The PDK used here is IHP SG13G2 with a modified .lib file: the timing, capacitance and power values were changed, while the .lef, .gds and wire RC files are unchanged. All results below are for the modified .lib, and differ from what the original PDK gives.

File: src/rtl/shaper_event_ctrl.sv
// Trapezoid event sequencer: times rise/flat/fall windows, samples energy, rejects pile-up, queues events.
// Optional build macro SHP_BASELINE_EN subtracts a running IDLE baseline from the captured energy.
module shaper_event_ctrl #(
  parameter int K        = 100,
  parameter int L        = 200,
  parameter int PEAK_OFS = 100,
  parameter int HOLDOFF  = 16,
  parameter int DW       = 16,
  parameter int TSW      = 32
) (
  input  logic           clk,
  input  logic           rst,
  input  logic           en,
  input  logic           fast_trig,
  input  logic [DW-1:0]  shp_in,
  input  logic           cnt_clr,
  output logic           shp_rst,
  output logic           busy,
  output logic           ev_valid,
  input  logic           ev_ready,
  output logic [DW-1:0]  ev_energy,
  output logic [TSW-1:0] ev_time,
  output logic [15:0]    pileup_cnt,
  output logic [15:0]    drop_cnt
);

  localparam int WC_MAX = (2*K+L > HOLDOFF) ? 2*K+L : HOLDOFF;
  localparam int WCW    = $clog2(WC_MAX+1);

  localparam logic [WCW-1:0] RISE_LAST = WCW'(K-1);
  localparam logic [WCW-1:0] FLAT_LAST = WCW'(L-1);
  localparam logic [WCW-1:0] PEAK_AT   = WCW'(PEAK_OFS);
  localparam logic [WCW-1:0] PILE_LAST = WCW'(2*K+L-1);
  localparam logic [WCW-1:0] HOLD_LAST = WCW'(HOLDOFF-1);

  localparam logic [2:0] S_IDLE = 3'd0;
  localparam logic [2:0] S_RISE = 3'd1;
  localparam logic [2:0] S_FLAT = 3'd2;
  localparam logic [2:0] S_FALL = 3'd3;
  localparam logic [2:0] S_HOLD = 3'd4;
  localparam logic [2:0] S_PILE = 3'd5;

  logic [2:0]           state;
  logic [WCW-1:0]       wc;
  logic [TSW-1:0]       ts;
  logic [TSW-1:0]       t0_p0;
  logic signed [DW-1:0] shp_s;
  logic signed [DW-1:0] cap_val;
  logic signed [DW-1:0] energy_p0;
  logic                 in_pulse;
  logic                 arm;
  logic                 pile_hit;
  logic                 cap_hit;
  logic                 push;
  logic                 pop;
  logic                 drop;
  logic [1:0]           fcnt;
  logic signed [DW-1:0] fe0;
  logic signed [DW-1:0] fe1;
  logic [TSW-1:0]       ft0;
  logic [TSW-1:0]       ft1;

  function automatic logic [15:0] sat_inc(input logic [15:0] v);
    return (v == 16'hFFFF) ? v : v + 16'd1;
  endfunction

  assign shp_s    = $signed(shp_in);
  assign in_pulse = (state == S_RISE) || (state == S_FLAT) || (state == S_FALL);
  assign arm      = en && (state == S_IDLE) && fast_trig;
  assign pile_hit = en && fast_trig && in_pulse;
  assign cap_hit  = en && (state == S_FLAT) && (wc == PEAK_AT);
  assign push     = en && (state == S_FALL) && !fast_trig && (wc == RISE_LAST);
  assign pop      = ev_valid && ev_ready;
  assign drop     = push && (fcnt == 2'd2) && !pop;

  assign busy      = (state != S_IDLE);
  assign ev_valid  = (fcnt != 2'd0);
  assign ev_energy = fe0;
  assign ev_time   = ft0;

`ifdef SHP_BASELINE_EN
  logic signed [DW+3:0] bl_acc;
  logic signed [DW-1:0] bl;
  logic signed [DW:0]   diff_p0;

  function automatic logic signed [DW-1:0] sat_dw(input logic signed [DW:0] x);
    if (x[DW] != x[DW-1])
      return x[DW] ? {1'b1, {(DW-1){1'b0}}} : {1'b0, {(DW-1){1'b1}}};
    return x[DW-1:0];
  endfunction

  // bl_acc holds 16x the baseline so the >>>4 step keeps fractional precision
  assign bl      = bl_acc[DW+3:4];
  assign diff_p0 = {shp_s[DW-1], shp_s} - {bl[DW-1], bl};
  assign cap_val = sat_dw(diff_p0);

  always_ff @(posedge clk or negedge rst) begin
    if (!rst)
      bl_acc <= '0;
    else if (state == S_IDLE)
      bl_acc <= bl_acc + (DW+4)'(shp_s) - (DW+4)'(bl);
  end
`else
  assign cap_val = shp_s;
`endif

  always_ff @(posedge clk or negedge rst) begin
    if (!rst) begin
      ts      <= '0;
      shp_rst <= 1'b1;
    end else begin
      ts      <= ts + 1'b1;
      shp_rst <= !en;
    end
  end

  // Window sequencer: wc counts cycles spent in the current state
  always_ff @(posedge clk or negedge rst) begin
    if (!rst) begin
      state <= S_IDLE;
      wc    <= '0;
    end else if (!en) begin
      state <= S_IDLE;
      wc    <= '0;
    end else begin
      case (state)
        S_IDLE: begin
          if (fast_trig) begin
            state <= S_RISE;
            wc    <= '0;
          end
        end
        S_RISE: begin
          if (fast_trig) begin
            state <= S_PILE;
            wc    <= '0;
          end else if (wc == RISE_LAST) begin
            state <= S_FLAT;
            wc    <= '0;
          end else begin
            wc <= wc + 1'b1;
          end
        end
        S_FLAT: begin
          if (fast_trig) begin
            state <= S_PILE;
            wc    <= '0;
          end else if (wc == FLAT_LAST) begin
            state <= S_FALL;
            wc    <= '0;
          end else begin
            wc <= wc + 1'b1;
          end
        end
        S_FALL: begin
          if (fast_trig) begin
            state <= S_PILE;
            wc    <= '0;
          end else if (wc == RISE_LAST) begin
            state <= S_HOLD;
            wc    <= '0;
          end else begin
            wc <= wc + 1'b1;
          end
        end
        S_HOLD: begin
          if (wc == HOLD_LAST) begin
            state <= S_IDLE;
            wc    <= '0;
          end else begin
            wc <= wc + 1'b1;
          end
        end
        S_PILE: begin
          if (fast_trig) begin
            wc <= '0;
          end else if (wc == PILE_LAST) begin
            state <= S_HOLD;
            wc    <= '0;
          end else begin
            wc <= wc + 1'b1;
          end
        end
        default: begin
          state <= S_IDLE;
          wc    <= '0;
        end
      endcase
    end
  end

  // Stage p0: arm timestamp and flat-top energy sample
  always_ff @(posedge clk) begin
    if (arm)
      t0_p0 <= ts;
    if (cap_hit)
      energy_p0 <= cap_val;
  end

  always_ff @(posedge clk or negedge rst) begin
    if (!rst) begin
      pileup_cnt <= '0;
      drop_cnt   <= '0;
    end else if (cnt_clr) begin
      pileup_cnt <= '0;
      drop_cnt   <= '0;
    end else begin
      if (pile_hit)
        pileup_cnt <= sat_inc(pileup_cnt);
      if (drop)
        drop_cnt <= sat_inc(drop_cnt);
    end
  end

  // Two-entry fall-through FIFO; fe0/ft0 is always the head
  always_ff @(posedge clk or negedge rst) begin
    if (!rst) begin
      fcnt <= 2'd0;
      fe0  <= '0;
      fe1  <= '0;
      ft0  <= '0;
      ft1  <= '0;
    end else begin
      case ({push, pop})
        2'b10: begin
          if (fcnt == 2'd0) begin
            fe0  <= energy_p0;
            ft0  <= t0_p0;
            fcnt <= 2'd1;
          end else if (fcnt == 2'd1) begin
            fe1  <= energy_p0;
            ft1  <= t0_p0;
            fcnt <= 2'd2;
          end
        end
        2'b01: begin
          fe0  <= fe1;
          ft0  <= ft1;
          fcnt <= fcnt - 2'd1;
        end
        2'b11: begin
          if (fcnt == 2'd1) begin
            fe0 <= energy_p0;
            ft0 <= t0_p0;
          end else begin
            fe0 <= fe1;
            ft0 <= ft1;
            fe1 <= energy_p0;
            ft1 <= t0_p0;
          end
        end
        default: begin
        end
      endcase
    end
  end

endmodule

File: config.mk
export PLATFORM = ihp-sg13g2
export DESIGN_NAME = shaper_event_ctrl
export DESIGN_NICKNAME = d
export VERILOG_FILES = /design/src/rtl/shaper_event_ctrl.sv
export SDC_FILE = /design/constraint.sdc
export NUM_CORES = 1
export LEC_CHECK = 0
export BUFFER_PORTS_ARGS = -buffer_cell sg13g2_buf_2
export CORE_ASPECT_RATIO = 1.5
export CORE_MARGIN = 22
export CORE_UTILIZATION = 60
export CTS_CLUSTER_DIAMETER = 50
export DETAILED_ROUTE_END_ITERATION = 8
export GPL_TIMING_DRIVEN = 0
export LIB_FILES = /design/modified/sg13g2_stdcell_typ_1p20V_25C.lib
export PLACE_DENSITY = 0.84
export SLEW_MARGIN = 30
export SYNTH_ARGS = -nofsm -noshare
export SYNTH_HDL_FRONTEND = slang
export SYNTH_SLANG_ARGS = --single-unit
File: constraint.sdc
create_clock -name clk -period 4.8 [get_ports clk]
set_input_delay 0.24 -clock clk [delete_from_list [all_inputs] [get_ports clk]]
set_output_delay 0.24 -clock clk [all_outputs]
set_load 0.005 [all_outputs]
File: ihp-sg13g2_excerpts/config.mk
# Excerpt of ihp-sg13g2/config.mk
# The design's config.mk overrides what is set with ?=.
export DONT_USE_CELLS += \
sg13g2_lgcp_1 \
sg13g2_sighold \
sg13g2_slgcp_1 \
sg13g2_dfrbp_2
export CORE_MARGIN ?= 17.5
export PLACE_DENSITY ?= 0.65
export MIN_ROUTING_LAYER    ?= Metal2
export MAX_ROUTING_LAYER    ?= Metal5
File: ihp-sg13g2_excerpts/tech.lef
# Excerpt of ihp-sg13g2/lef/sg13g2_tech.lef
LAYER Metal2
  TYPE ROUTING ;
  DIRECTION VERTICAL ;
  PITCH 0.48 ;
  WIDTH 0.20 ;
END Metal2
LAYER Metal3
  TYPE ROUTING ;
  DIRECTION HORIZONTAL ;
  PITCH 0.42 ;
  WIDTH 0.20 ;
END Metal3
LAYER Metal4
  TYPE ROUTING ;
  DIRECTION VERTICAL ;
  PITCH 0.48 ;
  WIDTH 0.20 ;
END Metal4
LAYER Metal5
  TYPE ROUTING ;
  DIRECTION HORIZONTAL ;
  PITCH 0.42 ;
  WIDTH 0.20 ;
END Metal5
# Excerpt of ihp-sg13g2/lef/sg13g2_stdcell.lef
SITE CoreSite
  CLASS CORE ;
  SIZE 0.48 BY 3.78 ;
END CoreSite
File: ihp-sg13g2_excerpts/setRC.tcl
# Excerpt of ihp-sg13g2/setRC.tcl
# Resistance in kohm and capacitance in pF, per um of wire. Final timing uses extracted values instead.
set_layer_rc -layer Metal2 -resistance 2.53519E-03 -capacitance 1.69121E-04
set_layer_rc -layer Metal3 -resistance 1.54329E-03 -capacitance 1.82832E-04
set_layer_rc -layer Metal4 -resistance 6.31424E-04 -capacitance 1.66454E-04
set_layer_rc -layer Metal5 -resistance 6.84051E-04 -capacitance 8.57431E-05
set_wire_rc -signal -resistance 2.07259E-03 -capacitance 1.73072E-04
set_wire_rc -clock -resistance 2.48603E-03 -capacitance 1.44812E-04
File: ihp-sg13g2_excerpts/modified/cells.lib
/* Modified .lib (not the original IHP SG13G2 values) */
/* Excerpt of the modified library that the flow read. It holds, for a selection of cell families,
   the type with the most instances after synthesis of run 1. It also covers part of the worst setup
   path after synthesis of run 1. Delay tables are given for some arcs of that path, cut to the rows
   and columns near its slews and loads. Of an arc's conditions, only those that set its delay on
   the path are kept. Further tables are examples, with their first few index points only.
   Everything else is left out. */
/* /design/modified/sg13g2_stdcell_typ_1p20V_25C.lib (modified) */
library (sg13g2_stdcell_typ_1p20V_25C) {
  delay_model : table_lookup;
  capacitive_load_unit (1,pf);
  leakage_power_unit : "1pW";
  time_unit : "1ns";
  voltage_unit : "1V";
  nom_voltage : 1.2;
  power_lut_template (POWER_7x7ds1) {
    variable_1 : input_transition_time;
    variable_2 : total_output_net_capacitance;
  }
  lu_table_template (TIMING_DELAY_7x7ds1) {
    variable_1 : input_net_transition;
    variable_2 : total_output_net_capacitance;
  }
  power_lut_template (passive_POWER_7x1ds1) {
    variable_1 : input_transition_time;
  }
  cell (sg13g2_a221oi_1) {
    area : 14.5152;
    cell_leakage_power : 262.041;
    pin (Y) {
      direction : "output";
      function : "!((A1*A2)+(B1*B2)+C1)";
      max_capacitance : 0.3;
      timing () {
        related_pin : "A2";
        timing_sense : negative_unate;
        timing_type : combinational;
        when : "(A1 * B1 * !B2 * !C1)";
        cell_rise (TIMING_DELAY_7x7ds1) {
          index_1 ("0.0186, 0.0966");
          index_2 ("0.001, 0.0234");
          values ( \
            "0.168442, 0.451956", \
            "0.211421, 0.49672" \
          );
        }
      }
      internal_power () {
        related_pin : "C1";
        rise_power (POWER_7x7ds1) {
          index_1 ("0.0186, 0.0966");
          index_2 ("0.001, 0.0234");
          values ( \
            "0.00626022, 0.0067851", \
            "0.00601953, 0.00638365" \
          );
        }
      }
    }
    pin (A1) {
      direction : "input";
      capacitance : 0.00225458;
    }
    pin (A2) {
      direction : "input";
      capacitance : 0.00228188;
    }
    pin (B1) {
      direction : "input";
      capacitance : 0.00222264;
    }
    pin (B2) {
      direction : "input";
      capacitance : 0.00229565;
    }
    pin (C1) {
      direction : "input";
      capacitance : 0.00217048;
    }
  }
  cell (sg13g2_and2_1) {
    area : 9.072;
    cell_leakage_power : 125.225;
    pin (X) {
      direction : "output";
      function : "(A*B)";
      max_capacitance : 0.3;
      timing () {
        related_pin : "A";
        timing_sense : positive_unate;
        timing_type : combinational;
        cell_rise (TIMING_DELAY_7x7ds1) {
          index_1 ("0.0186, 0.0966, 0.174");
          index_2 ("0.001, 0.0234");
          values ( \
            "0.0921535, 0.187764", \
            "0.136897, 0.233861", \
            "0.166259, 0.264371" \
          );
        }
      }
    }
    pin (A) {
      direction : "input";
      capacitance : 0.00259341;
    }
    pin (B) {
      direction : "input";
      capacitance : 0.00258684;
    }
  }
  cell (sg13g2_buf_1) {
    area : 7.2576;
    cell_leakage_power : 145.618;
    pin (X) {
      direction : "output";
      function : "A";
      max_capacitance : 0.3;
    }
    pin (A) {
      direction : "input";
      capacitance : 0.00187861;
    }
  }
  cell (sg13g2_buf_4) {
    area : 14.5152;
    pin (X) {
      direction : "output";
      function : "A";
      max_capacitance : 1.2;
      timing () {
        related_pin : "A";
        timing_sense : positive_unate;
        timing_type : combinational;
        cell_fall (TIMING_DELAY_7x7ds1) {
          index_1 ("0.0186, 0.0966");
          index_2 ("0.001, 0.0936");
          values ( \
            "0.086798, 0.176038", \
            "0.138785, 0.229426" \
          );
        }
      }
    }
    pin (A) {
      direction : "input";
      capacitance : 0.00307278;
    }
  }
  cell (sg13g2_dfrbpq_1) {
    area : 48.9888;
    cell_leakage_power : 597.304;
    pin (Q) {
      direction : "output";
      function : "IQ";
      max_capacitance : 0.3;
      timing () {
        related_pin : "CLK";
        timing_sense : non_unate;
        timing_type : rising_edge;
        cell_fall (TIMING_DELAY_7x7ds1) {
          index_1 ("0.0186, 0.0966");
          index_2 ("0.001, 0.0234");
          values ( \
            "0.118799, 0.161021", \
            "0.147758, 0.190077" \
          );
        }
      }
    }
    pin (CLK) {
      direction : "input";
      capacitance : 0.0025758;
      internal_power () {
        rise_power (passive_POWER_7x1ds1) {
          index_1 ("0.0186, 0.0966");
          values ( \
            "0.0124829, 0.0120464" \
          );
        }
      }
    }
    pin (D) {
      direction : "input";
      capacitance : 0.00132025;
    }
    pin (RESET_B) {
      direction : "input";
      capacitance : 0.00473059;
    }
    ff (IQ,IQN) {
      clear : "RESET_B'";
      clocked_on : "CLK";
      next_state : "D";
    }
  }
  cell (sg13g2_inv_1) {
    area : 5.4432;
    cell_leakage_power : 69.9336;
    pin (Y) {
      direction : "output";
      function : "!(A)";
      max_capacitance : 0.3;
      timing () {
        related_pin : "A";
        timing_sense : negative_unate;
        timing_type : combinational;
        cell_rise (TIMING_DELAY_7x7ds1) {
          index_1 ("0.0186, 0.0966, 0.174");
          index_2 ("0.001, 0.0234, 0.039");
          values ( \
            "0.0205647, 0.0848969, 0.128137", \
            "0.0398334, 0.127379, 0.172342", \
            "0.0494593, 0.16103, 0.211237" \
          );
        }
      }
    }
    pin (A) {
      direction : "input";
      capacitance : 0.00229396;
    }
  }
  cell (sg13g2_mux2_1) {
    area : 18.144;
    cell_leakage_power : 364.582;
    pin (X) {
      direction : "output";
      function : "(!S*A0)+(S*A1)";
      max_capacitance : 0.3;
      timing () {
        related_pin : "A0";
        timing_sense : positive_unate;
        timing_type : combinational;
        cell_fall (TIMING_DELAY_7x7ds1) {
          index_1 ("0.0186, 0.0966, 0.174");
          index_2 ("0.001, 0.0234");
          values ( \
            "0.117594, 0.207655", \
            "0.155827, 0.247208", \
            "0.184792, 0.278917" \
          );
        }
      }
      internal_power () {
        related_pin : "S";
        rise_power (POWER_7x7ds1) {
          index_1 ("0.0186, 0.0966");
          index_2 ("0.001, 0.0234, 0.039");
          values ( \
            "0.00953061, 0.00993024, 0.00995911", \
            "0.0094347, 0.00981407, 0.00987539" \
          );
        }
      }
    }
    pin (A0) {
      direction : "input";
      capacitance : 0.00247469;
    }
    pin (A1) {
      direction : "input";
      capacitance : 0.0025673;
    }
    pin (S) {
      direction : "input";
      capacitance : 0.00449478;
    }
  }
  cell (sg13g2_nand2_1) {
    area : 7.2576;
    cell_leakage_power : 142.18;
    pin (Y) {
      direction : "output";
      function : "!(A*B)";
      max_capacitance : 0.3;
    }
    pin (A) {
      direction : "input";
      capacitance : 0.00227988;
    }
    pin (B) {
      direction : "input";
      capacitance : 0.00235271;
    }
  }
  cell (sg13g2_nand2_2) {
    area : 10.8864;
    pin (Y) {
      direction : "output";
      function : "!(A*B)";
      max_capacitance : 0.6;
      timing () {
        related_pin : "A";
        timing_sense : negative_unate;
        timing_type : combinational;
        cell_fall (TIMING_DELAY_7x7ds1) {
          index_1 ("0.174, 0.3294");
          index_2 ("0.001, 0.0468, 0.078");
          values ( \
            "0.0689237, 0.234661, 0.316097", \
            "0.0870225, 0.299155, 0.394354" \
          );
        }
      }
    }
    pin (A) {
      direction : "input";
      capacitance : 0.00441738;
    }
    pin (B) {
      direction : "input";
      capacitance : 0.00451337;
    }
  }
  cell (sg13g2_nor2_1) {
    area : 7.2576;
    cell_leakage_power : 95.362;
    pin (Y) {
      direction : "output";
      function : "!(A+B)";
      max_capacitance : 0.3;
    }
    pin (A) {
      direction : "input";
      capacitance : 0.0026758;
    }
    pin (B) {
      direction : "input";
      capacitance : 0.00256877;
    }
  }
  cell (sg13g2_nor3_2) {
    area : 16.3296;
    pin (Y) {
      direction : "output";
      function : "!(A+B+C)";
      max_capacitance : 0.6;
      timing () {
        related_pin : "C";
        timing_sense : negative_unate;
        timing_type : combinational;
        cell_rise (TIMING_DELAY_7x7ds1) {
          index_1 ("0.0186, 0.0966, 0.174");
          index_2 ("0.001, 0.0468, 0.078");
          values ( \
            "0.0634281, 0.347331, 0.53534", \
            "0.0952525, 0.387489, 0.576481", \
            "0.114794, 0.429424, 0.618337" \
          );
        }
      }
    }
    pin (A) {
      direction : "input";
      capacitance : 0.00506853;
    }
    pin (B) {
      direction : "input";
      capacitance : 0.00506158;
    }
    pin (C) {
      direction : "input";
      capacitance : 0.00490323;
    }
  }
  cell (sg13g2_o21ai_1) {
    area : 9.072;
    cell_leakage_power : 138.038;
    pin (Y) {
      direction : "output";
      function : "!((A1+A2)*B1)";
      max_capacitance : 0.3;
      timing () {
        related_pin : "A1";
        timing_sense : negative_unate;
        timing_type : combinational;
        cell_rise (TIMING_DELAY_7x7ds1) {
          index_1 ("0.0186, 0.0966");
          index_2 ("0.001, 0.0234, 0.039");
          values ( \
            "0.0888992, 0.297424, 0.440209", \
            "0.126813, 0.340523, 0.483684" \
          );
        }
      }
    }
    pin (A1) {
      direction : "input";
      capacitance : 0.00266352;
    }
    pin (A2) {
      direction : "input";
      capacitance : 0.00263907;
    }
    pin (B1) {
      direction : "input";
      capacitance : 0.00253561;
    }
  }
  cell (sg13g2_or3_1) {
    area : 12.7008;
    cell_leakage_power : 106.073;
    pin (X) {
      direction : "output";
      function : "(A+B+C)";
      max_capacitance : 0.3;
    }
    pin (A) {
      direction : "input";
      capacitance : 0.00197161;
    }
    pin (B) {
      direction : "input";
      capacitance : 0.001921;
    }
    pin (C) {
      direction : "input";
      capacitance : 0.00182634;
    }
  }
  cell (sg13g2_or4_1) {
    area : 14.5152;
    pin (X) {
      direction : "output";
      function : "(A+B+C+D)";
      max_capacitance : 0.3;
      timing () {
        related_pin : "B";
        timing_sense : positive_unate;
        timing_type : combinational;
        cell_fall (TIMING_DELAY_7x7ds1) {
          index_1 ("0.0186, 0.0966");
          index_2 ("0.001, 0.0234");
          values ( \
            "0.13418, 0.198511", \
            "0.15381, 0.218256" \
          );
        }
      }
    }
    pin (A) {
      direction : "input";
      capacitance : 0.00196677;
    }
    pin (B) {
      direction : "input";
      capacitance : 0.00189783;
    }
    pin (C) {
      direction : "input";
      capacitance : 0.00187294;
    }
    pin (D) {
      direction : "input";
      capacitance : 0.00181054;
    }
  }
  cell (sg13g2_tiehi) {
    area : 7.2576;
    cell_leakage_power : 61.5501;
    pin (L_HI) {
      direction : "output";
      function : "1";
    }
  }
  cell (sg13g2_xnor2_1) {
    area : 14.5152;
    cell_leakage_power : 173.343;
    pin (Y) {
      direction : "output";
      function : "!(A^B)";
      max_capacitance : 0.3;
      timing () {
        related_pin : "A";
        timing_sense : non_unate;
        timing_type : combinational;
        cell_rise (TIMING_DELAY_7x7ds1) {
          index_1 ("0.0186, 0.0966");
          index_2 ("0.001, 0.0234, 0.039");
          values ( \
            "0.0516763, 0.177094, 0.26253", \
            "0.0778409, 0.207654, 0.293435" \
          );
        }
      }
    }
    pin (A) {
      direction : "input";
      capacitance : 0.00444121;
    }
    pin (B) {
      direction : "input";
      capacitance : 0.00401976;
    }
  }
}
Results with the modified .lib:
Cells and area after synthesis of run 1, for the excerpt's cell types
{ "synth_cell_usage": {"columns": ["lib_cell", "count", "area_um2"], "rows": [
  ["dfrbpq_1", 223, 10924.5],
  ["inv_1", 116, 631.4],
  ["mux2_1", 106, 1923.3],
  ["nor2_1", 87, 631.4],
  ["a221oi_1", 50, 725.8],
  ["nand2_1", 42, 304.8],
  ["buf_1", 39, 283.0],
  ["xnor2_1", 34, 493.5],
  ["o21ai_1", 26, 235.9],
  ["and2_1", 13, 117.9],
  ["buf_4", 11, 159.7],
  ["or3_1", 6, 76.2],
  ["nor3_2", 3, 49.0],
  ["or4_1", 3, 43.5],
  ["nand2_2", 2, 21.8],
  ["tiehi", 1, 7.3],
  ["types not in the excerpt (18)", 195, 2226.2],
  ["total", 957, 18855.2]
]} }

Slew, load and delay along the worst setup path after synthesis of run 1
Ideal clock, no wire load.
{ "synth_path_start": {"path_type": "register to register", "launch_clock_arrival_ns": 0.0000} }
{ "synth_arcs": {"columns": ["lib_cell", "arc", "edges", "in_slew_ns", "fanout", "output_load_pF", "arc_delay_ns"], "rows": [
  ["dfrbpq_1", "CLK -> Q", "rise -> fall", 0.0000, 1, 0.0029, 0.1156],
  ["buf_4", "A -> X", "fall -> fall", 0.0154, 8, 0.0205, 0.1034],
  ["or4_1", "B -> X", "fall -> fall", 0.0423, 1, 0.0021, 0.1434],
  ["buf_2", "A -> X", "fall -> fall", 0.0291, 3, 0.0115, 0.1113],
  ["nor3_2", "C -> Y", "fall -> rise", 0.0434, 6, 0.0166, 0.1712],
  ["nand2_2", "A -> Y", "rise -> fall", 0.1966, 4, 0.0088, 0.1008],
  ["mux2_1", "A0 -> X", "fall -> fall", 0.0785, 1, 0.0029, 0.1548],
  ["buf_4", "A -> X", "fall -> fall", 0.0438, 3, 0.0198, 0.1218],
  ["buf_16", "A -> X", "fall -> fall", 0.0429, 10, 0.0458, 0.1149],
  ["buf_16", "A -> X", "fall -> fall", 0.0352, 10, 0.0224, 0.1040],
  ["a221oi_1", "A2 -> Y", "fall -> rise", 0.0289, 1, 0.0013, 0.1780]
]} }
{ "synth_path_end": {"arrival_time_ns": 1.4193, "required_time_ns": 4.6851, "path_slack_ns": 3.2658} }

Results with the modified .lib:
==> results of run 1 <==
[state kept, by name, indices dropped and copies added (netlist names)]
name and count:
ev_time 32, ft1 32, t0_p0 32, ts 32, drop_cnt 16, energy_p0 16, ev_energy 16, fe1 16
pileup_cnt 16, wc 9, state 3, fcnt 2, shp_rst 1
[cells by family after synthesis]
logic type,Yosys count
compound gates,106
xor+xnor,44
buf+inv,198
flops,223
mux,106
other cells,1
simple gates,279
[power by group]
group / total, mW / internal (mW) / switching, mW
clock network: 1.78 / 1.28 / 0.499
logic: 0.187 / 0.101 / 0.0852
registers: 2.94 / 2.91 / 0.0239
[through the flow]
stage	util	setup slack (ns)	hold WS (ns)	cell area, um2	cells
global route	0.717	2.04	0.0125	22300	1219
finish	0.717	2.22	0.0626	22300	1219
floorplan	-	3.27	0.203	19200	1004
global placement	0.646	1.66	0.218	20100	1106
CTS	0.717	2.24	0.0412	22300	1219
detailed placement	0.662	2.29	0.223	20600	1172
[final timing paths]
path                              startpoint                  endpoint  cells after the start
hold reg to reg             ts[30]$_DFF_PN0_          ts[30]$_DFF_PN0_                      1
min in group asynchronous                rst         wc[8]$_DFFE_PN0P_                      2
setup reg to reg           wc[4]$_DFFE_PN0P_  ev_energy[3]$_DFFE_PN0P_                     12
max in group asynchronous                rst   ev_time[13]$_DFFE_PN0P_                      5
setup / recovery                          en  ev_energy[3]$_DFFE_PN0P_                     12
hold / removal                    shp_in[10]   energy_p0[10]$_DFFE_PP_                      2
[layout make-up]
type,count,area (um2),share of cell area
Buffer,82,943,0.0423
Clock buffer,41,1660,0.0746
Clock inverter,5,36.3,0.00163
Inverter,116,631,0.0283
Multi-Input combinational cell,535,6350,0.284
Sequential cell,223,10900,0.490
Tie cell,48,348,0.0156
Timing Repair Buffer,169,1420,0.0637
[routing by layer]
metal   share of wire  GRT usage
Metal2           0.57      0.260
Metal3           0.40      0.129
Metal4          0.032    0.00144
Metal5              0          0
[layout by cell type, fill, tap and decap left out, types with 11 or more instances in the layout]
cell type,count
dfrbpq_1,223
buf_2,124
inv_1,118
mux2_1,106
buf_1,105
nor2_1,87
a221oi_1,50
tiehi,48
nand2_1,42
buf_16,35
xnor2_1,34
o21ai_1,26
a21oi_1,25
nor3_1,23
nand4_1,21
nand3_1,20
buf_8,16
and2_1,13
nor4_1,13
nor2b_1,13
buf_4,11
[worst reg2reg max path: cells and delay by family (launching register included)]
family                 cells  stage delay, ns
buffers and inverters      7            1.18
and+or+nand+nor            3            0.53
AOI/OAI and AO/OA          1            0.32
muxes                      1            0.18
DFF                        1            0.13
==> results.cfg, run 1 <==
[timing]
fin_skew_ns = 0.0135
rsz0062_at_grt = false
tns_ns = 0
slew-limit-headroom = 0.798
setup_viol_count_final = 0
hold_violations = 0
tightestPinTransition_ns = 0.506
period_needed_ns = 2.58
fmax_ghz = 0.388
slew_viol_final = 0
drv_fanout = 0
post-route-period-util = 0.537

[cells_and_area]
area_growth_pct = 18.4
diodes = 0
nets = 1235
drive_gt1_frac = 0.162
nFillCells = 1201

[die]
die_width_um = 189
dieArea_um2 = 49300
fp.coreArea_um2 = 31100
pin_count = 105
start_util = 0.606
die_y_um = 261
tap-cell-count = 0
row_count = 57

[power_and_ir_drop]
powerDensity_nw_per_um2 = 220
finalPower_mw = 4.90
p_leak_nw = 838
ir_drop_mv = 2.46

[cts]
cts_setup_buffers = 0
clk_latency_ns = 0.40
cts_buffer_depth = 3
cts-htree-levels = 3
cts-resized-gates = 0
cts_hold_buf = 1
cts.sinks = 223
cts_tree = done
cts.root.buffer_cell = buf_8
clk_pin_slew_worst_paths_ns = 0.03
cts_buffers = 38

[synthesis]
synth_most_common_cell = dfrbpq_1
ys_ff_latch = 223
yosys.area_share.simple = 0.135
muxShareOfSynthArea = 0.102
avgSynthCellArea_um2 = 19.7
yosys-top-cells-area = dfrbpq_1 (58%), mux2_1 (10%), a221oi_1 (3.8%), inv_1 (3.3%), nor2_1 (3.3%)
synth_common_cells = dfrbpq_1 (223), inv_1 (116), mux2_1 (106)
synth-compound-area-share = 0.0662
syn_area_um2 = 18900
yosys.cell_types.count = 34
synth_comb_area_leader = simple AND/OR/NAND/NOR gates
synth_xor_area_frac = 0.0339
synth_top_flop_cell = dfrbpq_1
synth_top_area_share = 0.579
synth_top_cell_by_area = dfrbpq_1
ys_seq_area_frac = 0.579
yosys_warnings = 1
synthCells = 957

[worst_setup_path]
critPathKind = input port to flip-flop
path_buf_inv = 7
arrival_ns = 2.84
cp_data_required_time_ns = 5.06
cp-start-kind = input port
end_kind = flip-flop
cp_top_family = buffers and inverters
max_stage_delay_ns = 0.48
crit_path_top_delay_cell = dlygate4sd3_1
path_cells = dlygate4sd3_1, buf_2, nand2b_1, nor3_2, nand2_2, mux2_1, buf_4, buf_16, buf_1, buf_16, buf_1, a221oi_1
path_max_fanout = 8
rrSetupSlack_ns = 2.34

[worst_hold_path]
hold_class = input port to flip-flop

[flow_run]
drv_cap = 0

[drt]
drt_wl_total_mm = 34.6
vias_per_cell = 6.29
metal2_length_mm = 19.8
wl_metal4_mm = 1.11
wl_per_cell_um = 28.3
dr.pass1.iters = 5
detail-route-antenna-nets = 0
drc_errors = 0
dr.first_iter.drc_count = 442
route.metal3.wl_mm = 13.7
vias = 7663

[global_route]
grt_util_all_layers = 0.0939
grt_pass1_vias = 7837
grt_antenna_before_repair = 0
grt_max_degree = 9
overflow = 0
grt_pass1_wl_mm = 54.8

[place]
io_buffers = 102
hpwl_mm = 25.1
gp_congestion = 0.535

[run_status]
status = finished, final reports clean
Power figures use the tool's default switching activity.
==> inputs of run 2 (changes only) <==
--- a/config.mk
+++ b/config.mk
@@ -8,12 +8,12 @@
 export BUFFER_PORTS_ARGS = -buffer_cell sg13g2_buf_2
 export CORE_ASPECT_RATIO = 1.5
 export CORE_MARGIN = 22
-export CORE_UTILIZATION = 60
+export CORE_UTILIZATION = 53
 export CTS_CLUSTER_DIAMETER = 50
 export DETAILED_ROUTE_END_ITERATION = 8
 export GPL_TIMING_DRIVEN = 0
 export LIB_FILES = /design/modified/sg13g2_stdcell_typ_1p20V_25C.lib
-export PLACE_DENSITY = 0.84
+export PLACE_DENSITY = 0.78
 export SLEW_MARGIN = 30
 export SYNTH_ARGS = -nofsm -noshare
 export SYNTH_HDL_FRONTEND = slang
==> constraint.sdc (replaced) <==
create_clock -name clk -period 2.25 [get_ports clk]
set_input_delay 0.1125 -clock clk [delete_from_list [all_inputs] [get_ports clk]]
set_output_delay 0.1125 -clock clk [all_outputs]
set_load 0.005 [all_outputs]
Results with the modified .lib:
==> run 2 against run 1 <==
  * Final cell count grew 2.4%
  * Core utilization fell by 6.3 points
  * Sequential share of layout area fell by 0.99 points
  * Largest cell class unchanged
  * Register-to-register slack lost 2.3 ns
  * Critical endpoint is now ev_energy[1]$_DFFE_PN0P_
  * Count of clock-buffer cells in the layout increased by 1
==> results.cfg, run 2 (synthesis results as in run 1) <==
[worst_setup_path]
cp_data_required_time_ns = 2.49
critPathKind = flip-flop to flip-flop
path_cells = buf_4, or4_1, buf_2, nor3_2, nand2_2, mux2_1, buf_4, buf_16, buf_4, buf_16, buf_2, a221oi_1
path_max_fanout = 8
cp_top_family = buffers and inverters
max_stage_delay_ns = 0.33
reg2reg_to = ev_energy[1]$_DFFE_PN0P_
r2r_start = wc[3]$_DFFE_PN0P_
rrSetupSlack_ns = 0.06
arrival_ns = 2.43
worstRegToRegCells = 12
cpMostUsedCell = buf_4
path_buf_inv = 7
crit_path_top_delay_cell = a221oi_1
cp-start-kind = flip-flop
end_kind = flip-flop

[global_route]
grt_pass1_vias = 7969
grtUsagemetal3 = 0.120
grt_antenna_before_repair = 0
grt.metal2_usage = 0.228
metal4_usage = 0.000643
grt_max_degree = 9
overflow = 0
grt_util_all_layers = 0.0843
busiest_layer = Metal2
grt_pass1_wl_mm = 54.6

[cts]
cts_buffers = 39
clk_latency_ns = 0.40
cts.root.buffer_cell = buf_8
cts_tree = done
cts-htree-levels = 3
cts_buffer_depth = 3
cts.sinks = 223
clk_pin_slew_worst_paths_ns = 0.04

[worst_hold_path]
hold_end = drop_cnt[0]$_DFFE_PN0P_
holdPathStages = 3
worstHoldStart = cnt_clr
hold_class = input port to flip-flop

[place]
dpl_cell_area_um2 = 20600
io_buffers = 102
place_ws_ns = -0.197
gp_congestion = 0.508
place_inst = 1174
hpwl_mm = 25.2

[drt]
wl_per_cell_um = 27.8
vias_per_cell = 6.15
vias = 7677
route.metal3.wl_mm = 14.0
wl_metal4_um = 932
drt_wl_total_mm = 34.7
dr.first_iter.drc_count = 414
detail-route-antenna-nets = 0
dr.pass1.iters = 4
metal2_length_mm = 19.7
drc_errors = 0

[timing]
setup_slack_ns = 0.0587
drv_fanout = 0
slew-limit-headroom = 0.815
fin_skew_ns = 0.0137
post-route-period-util = 0.974
period_needed_ns = 2.19
hold_ws_ns = 0.0302
fmax_ghz = 0.456
setup_viol_count_final = 0
tns_ns = 0
tightestPinTransition_ns = 0.463
slew_viol_final = 0
hold_violations = 0

[cells_and_area]
nets = 1264
layout_commonest_cell = dfrbpq_1
final_cell_mix = dfrbpq_1 (223), buf_2 (132), inv_1 (117)
drive_gt1_frac = 0.170
area_growth_pct = 20.8
diodes = 0
nFillCells = 1520
fin_util = 0.654
instances_no_fill = 1248
final_area_um2 = 22800

[power_and_ir_drop]
finalPower_mw = 10.6
internal-power_mw = 9.26
pwr-share-comb = 0.040
net-switching-power_mw = 1.33
seqPwrFrac = 0.592
clkPwrFrac = 0.369
ir_drop_mv = 4.07
swShare = 0.126
powerDensity_nw_per_um2 = 465
p_leak_nw = 1060

[die]
die_y_um = 275
die_width_um = 198
pin_count = 105
fp.coreArea_um2 = 34800
start_util = 0.541
dieArea_um2 = 54500
row_count = 60
tap-cell-count = 0

[flow_run]
drv_cap = 0

[run_status]
status = finished, final reports clean
## run 2: layout make-up
| type | instances | area [um2] | share of cell area |
|---|---|---|---|
| plain buffers | 81 | 951 | 0.0417 |
| multi-input cells | 535 | 6360 | 0.279 |
| tie cells | 48 | 348 | 0.0153 |
| repair buffers | 198 | 1810 | 0.0793 |
| clock buffers | 42 | 1710 | 0.0750 |
| flip-flops and latches | 223 | 10900 | 0.480 |
| clock inverters | 5 | 41.7 | 0.00183 |
| inverters | 116 | 631 | 0.0277 |
## run 2: worst max-delay path by stage
stage	startpoint	end	slack, ns	cells past startpoint
final	wc[3]$_DFFE_PN0P_	ev_energy[1]$_DFFE_PN0P_	0.06	12
after global routing	wc[4]$_DFFE_PN0P_	ev_energy[1]$_DFFE_PN0P_	-0.01	12
after CTS	wc[4]$_DFFE_PN0P_	ev_time[22]$_DFFE_PN0P_	0.003	12
after detailed placement	wc[4]$_DFFE_PN0P_	ev_energy[1]$_DFFE_PN0P_	-0.20	12
after global placement	rst	ev_energy[0]$_DFFE_PN0P_	-0.82	1
after floorplan	wc[4]$_DFFE_PN0P_	ev_energy[0]$_DFFE_PN0P_	0.72	10
## run 2: routing by layer
layer   vias to the layer above  share of wire
Metal5                        -        0.00012
Metal2                     3574           0.57
Metal4                        2          0.027
Metal3                      158           0.41
Metal1                     3943              -
## run 2: what timing repair did
item                                   CTS  global route
endpoints found under the hold margin   17             0
gates resized for setup                  6            11
setup buffers                            2             9
hold buffers                            17             0
setup endpoints to repair               24            50
pin swaps                                3             6
## run 2: worst register-to-register path, stage delays in order (launching register included)
cell and delay, ns:
dfrbpq_1 0.13, buf_4 0.11, or4_1 0.16, buf_2 0.13
nor3_2 0.18, nand2_2 0.11, mux2_1 0.17, buf_4 0.14
buf_16 0.12, buf_4 0.16, buf_16 0.14, buf_2 0.16
a221oi_1 0.33
## run 2: power by group through the flow
stage	sequential, mW	clock, mW	combinational, mW
after floorplan	6.32	0	0.178
after global placement	6.36	0	0.363
after detailed placement	6.32	0	0.395
after CTS	6.26	3.92	0.419
after global routing	6.27	4.06	0.460
final	6.26	3.91	0.419
==> inputs of run 3 (changes only) <==
--- a/config.mk
+++ b/config.mk
@@ -6,7 +6,7 @@
 export NUM_CORES = 1
 export LEC_CHECK = 0
 export BUFFER_PORTS_ARGS = -buffer_cell sg13g2_buf_2
-export CORE_ASPECT_RATIO = 1.5
+export CORE_ASPECT_RATIO = 1.4
 export CORE_MARGIN = 22
 export CORE_UTILIZATION = 53
 export CTS_CLUSTER_DIAMETER = 50
Results with the modified .lib:
==> run 3 against run 2 <==
  * Via count is 2.2% lower
  * Largest cell class unchanged
  * Hold slack gained 0.028 ns
  * Clock skew fell by 0.0031 ns
  * Clock power is 3% lower
  * Combinational power decreased by 2%
==> results.cfg, run 3 (synthesis results as in run 1) <==
[worst_setup_path]
rrSetupSlack_ns = 0.12
end_kind = flip-flop
critPathLaunch = wc[7]$_DFFE_PN0P_
path_cells = buf_2, or4_1, buf_2, nor3_2, buf_1, buf_1, nand4_1, buf_4, buf_2, nor3_2, mux2_1
path_buf_inv = 6
worstRegToRegCells = 11
critical_path.endpoint = drop_cnt[9]$_DFFE_PN0P_
arrival_ns = 2.44
r2r_start = wc[7]$_DFFE_PN0P_
cp_top_family = buffers and inverters
crit_path_top_delay_cell = nand4_1
reg2reg_to = drop_cnt[9]$_DFFE_PN0P_
cpMostUsedCell = buf_2
path_max_fanout = 8
cp-start-kind = flip-flop
cp_data_required_time_ns = 2.56
max_stage_delay_ns = 0.26
critPathKind = flip-flop to flip-flop
critical_path_cell_count = 11

[cts]
cts_tree = done
cts.sinks = 223
cts_buffer_depth = 3
clk_pin_slew_worst_paths_ns = 0.04
clk_latency_ns = 0.41
cts.root.buffer_cell = buf_8
cts-htree-levels = 3
cts_buffers = 38

[timing]
fmax_ghz = 0.470
drv_fanout = 0
tns_ns = 0
post-route-period-util = 0.946
tightestPinTransition_ns = 0.514
slew_viol_final = 0
fin_skew_ns = 0.0106
slew-limit-headroom = 0.795
hold_violations = 0
setup_viol_count_final = 0
setup_slack_ns = 0.122
period_needed_ns = 2.13
rsz0062_at_grt = false

[die]
row_count = 58
die_y_um = 267
pin_count = 105
dieArea_um2 = 54300
die_width_um = 203
tap-cell-count = 0
start_util = 0.541
fp.coreArea_um2 = 34800

[cells_and_area]
area_growth_pct = 20.1
nets = 1254
diodes = 0
layout_commonest_cell = dfrbpq_1
instances_no_fill = 1239
drive_gt1_frac = 0.173
final_area_um2 = 22600
final_cell_mix = dfrbpq_1 (223), buf_2 (139), inv_1 (120)

[global_route]
grt_pass1_vias = 7680
grt_util_all_layers = 0.0822
grt_max_degree = 9
grt_antenna_before_repair = 0
grt_pass1_wl_mm = 52.7
overflow = 0

[worst_hold_path]
hold_class = input port to flip-flop

[drt]
detail-route-antenna-nets = 0
wl_metal4_um = 937
wl_per_cell_um = 27.2
route.metal3.wl_mm = 13.7
dr.first_iter.drc_count = 444
drt_wl_total_mm = 33.7
drc_errors = 0
vias_per_cell = 6.06
vias = 7505
dr.pass1.iters = 4
metal2_length_mm = 19.0

[power_and_ir_drop]
powerDensity_nw_per_um2 = 463
pwr-share-comb = 0.039
internal-power_mw = 9.18
p_leak_nw = 1050
swShare = 0.124
seqPwrFrac = 0.597
clkPwrFrac = 0.364
ir_drop_mv = 6.48
net-switching-power_mw = 1.30

[place]
place_ws_ns = -0.247
gp_congestion = 0.529
io_buffers = 102
place_inst = 1170
dpl_cell_area_um2 = 20600
hpwl_mm = 24.8

[flow_run]
drv_cap = 0

[run_status]
status = finished, final reports clean
-- run 3: repair_timing --
action	CTS	global route
gates cloned	0	0
setup buffers	3	2
hold buffers	17	0
endpoints found under the setup margin	24	53
hold endpoints to repair	17	0
pin swaps	4	2
resized for setup	8	11
-- run 3: worst min path at each step --
stage / from / end / slack [ns] / depth (start not counted)
after CTS: cnt_clr / drop_cnt[9]$_DFFE_PN0P_ / 0.01 / 3
after floorplan: en / shp_rst$_DFF_PN1_ / 0.14 / 0
final: cnt_clr / drop_cnt[9]$_DFFE_PN0P_ / 0.06 / 3
after global placement: ts[30]$_DFF_PN0_ / ts[30]$_DFF_PN0_ / 0.22 / 1
after detailed placement: ts[20]$_DFF_PN0_ / ts[20]$_DFF_PN0_ / 0.22 / 1
after global routing: cnt_clr / drop_cnt[9]$_DFFE_PN0P_ / 0.03 / 3
-- run 3: power groups by stage --
stage,logic (mW),registers (mW),clock network (mW)
floorplan,0.178,6.32,0
global placement,0.364,6.35,0
detailed placement,0.392,6.32,0
CTS,0.415,6.26,3.83
global route,0.454,6.27,3.98
finish,0.411,6.26,3.81
-- run 3: cell type report --
type                       count  area, um2
timing repair buffer         188       1730
fill                        1570      12200
clock buffer                  41       1660
multi-input combinational    535       6360
clock inverter                 6       39.9
buffer                        82        947
tie                           48        348
sequential                   223      10900
inverter                     116        631
-- run 3: worst min-delay path, stage by stage --
cell and delay (ns):
buf_1 0.11, nor2_1 0.08, mux2_1 0.13
-- run 3: layer usage --
layer,global-route usage,part of all wire
Metal5,0,0
Metal4,0.000886,0.028
Metal3,0.117,0.41
Metal2,0.223,0.57
-- run 3: through the flow --
| step | utilization | power (mW) | hold slack [ns] |
|---|---|---|---|
| 3_3_place_gp | 0.578 | 6.72 | 0.217 |
| 6_report | 0.650 | 10.5 | 0.0582 |
| 2_1_floorplan | - | 6.50 | 0.137 |
| 4_1_cts | 0.649 | 10.5 | 0.0115 |
| 3_5_place_dp | 0.591 | 6.72 | 0.221 |
| 5_1_grt | 0.650 | 10.7 | 0.0299 |
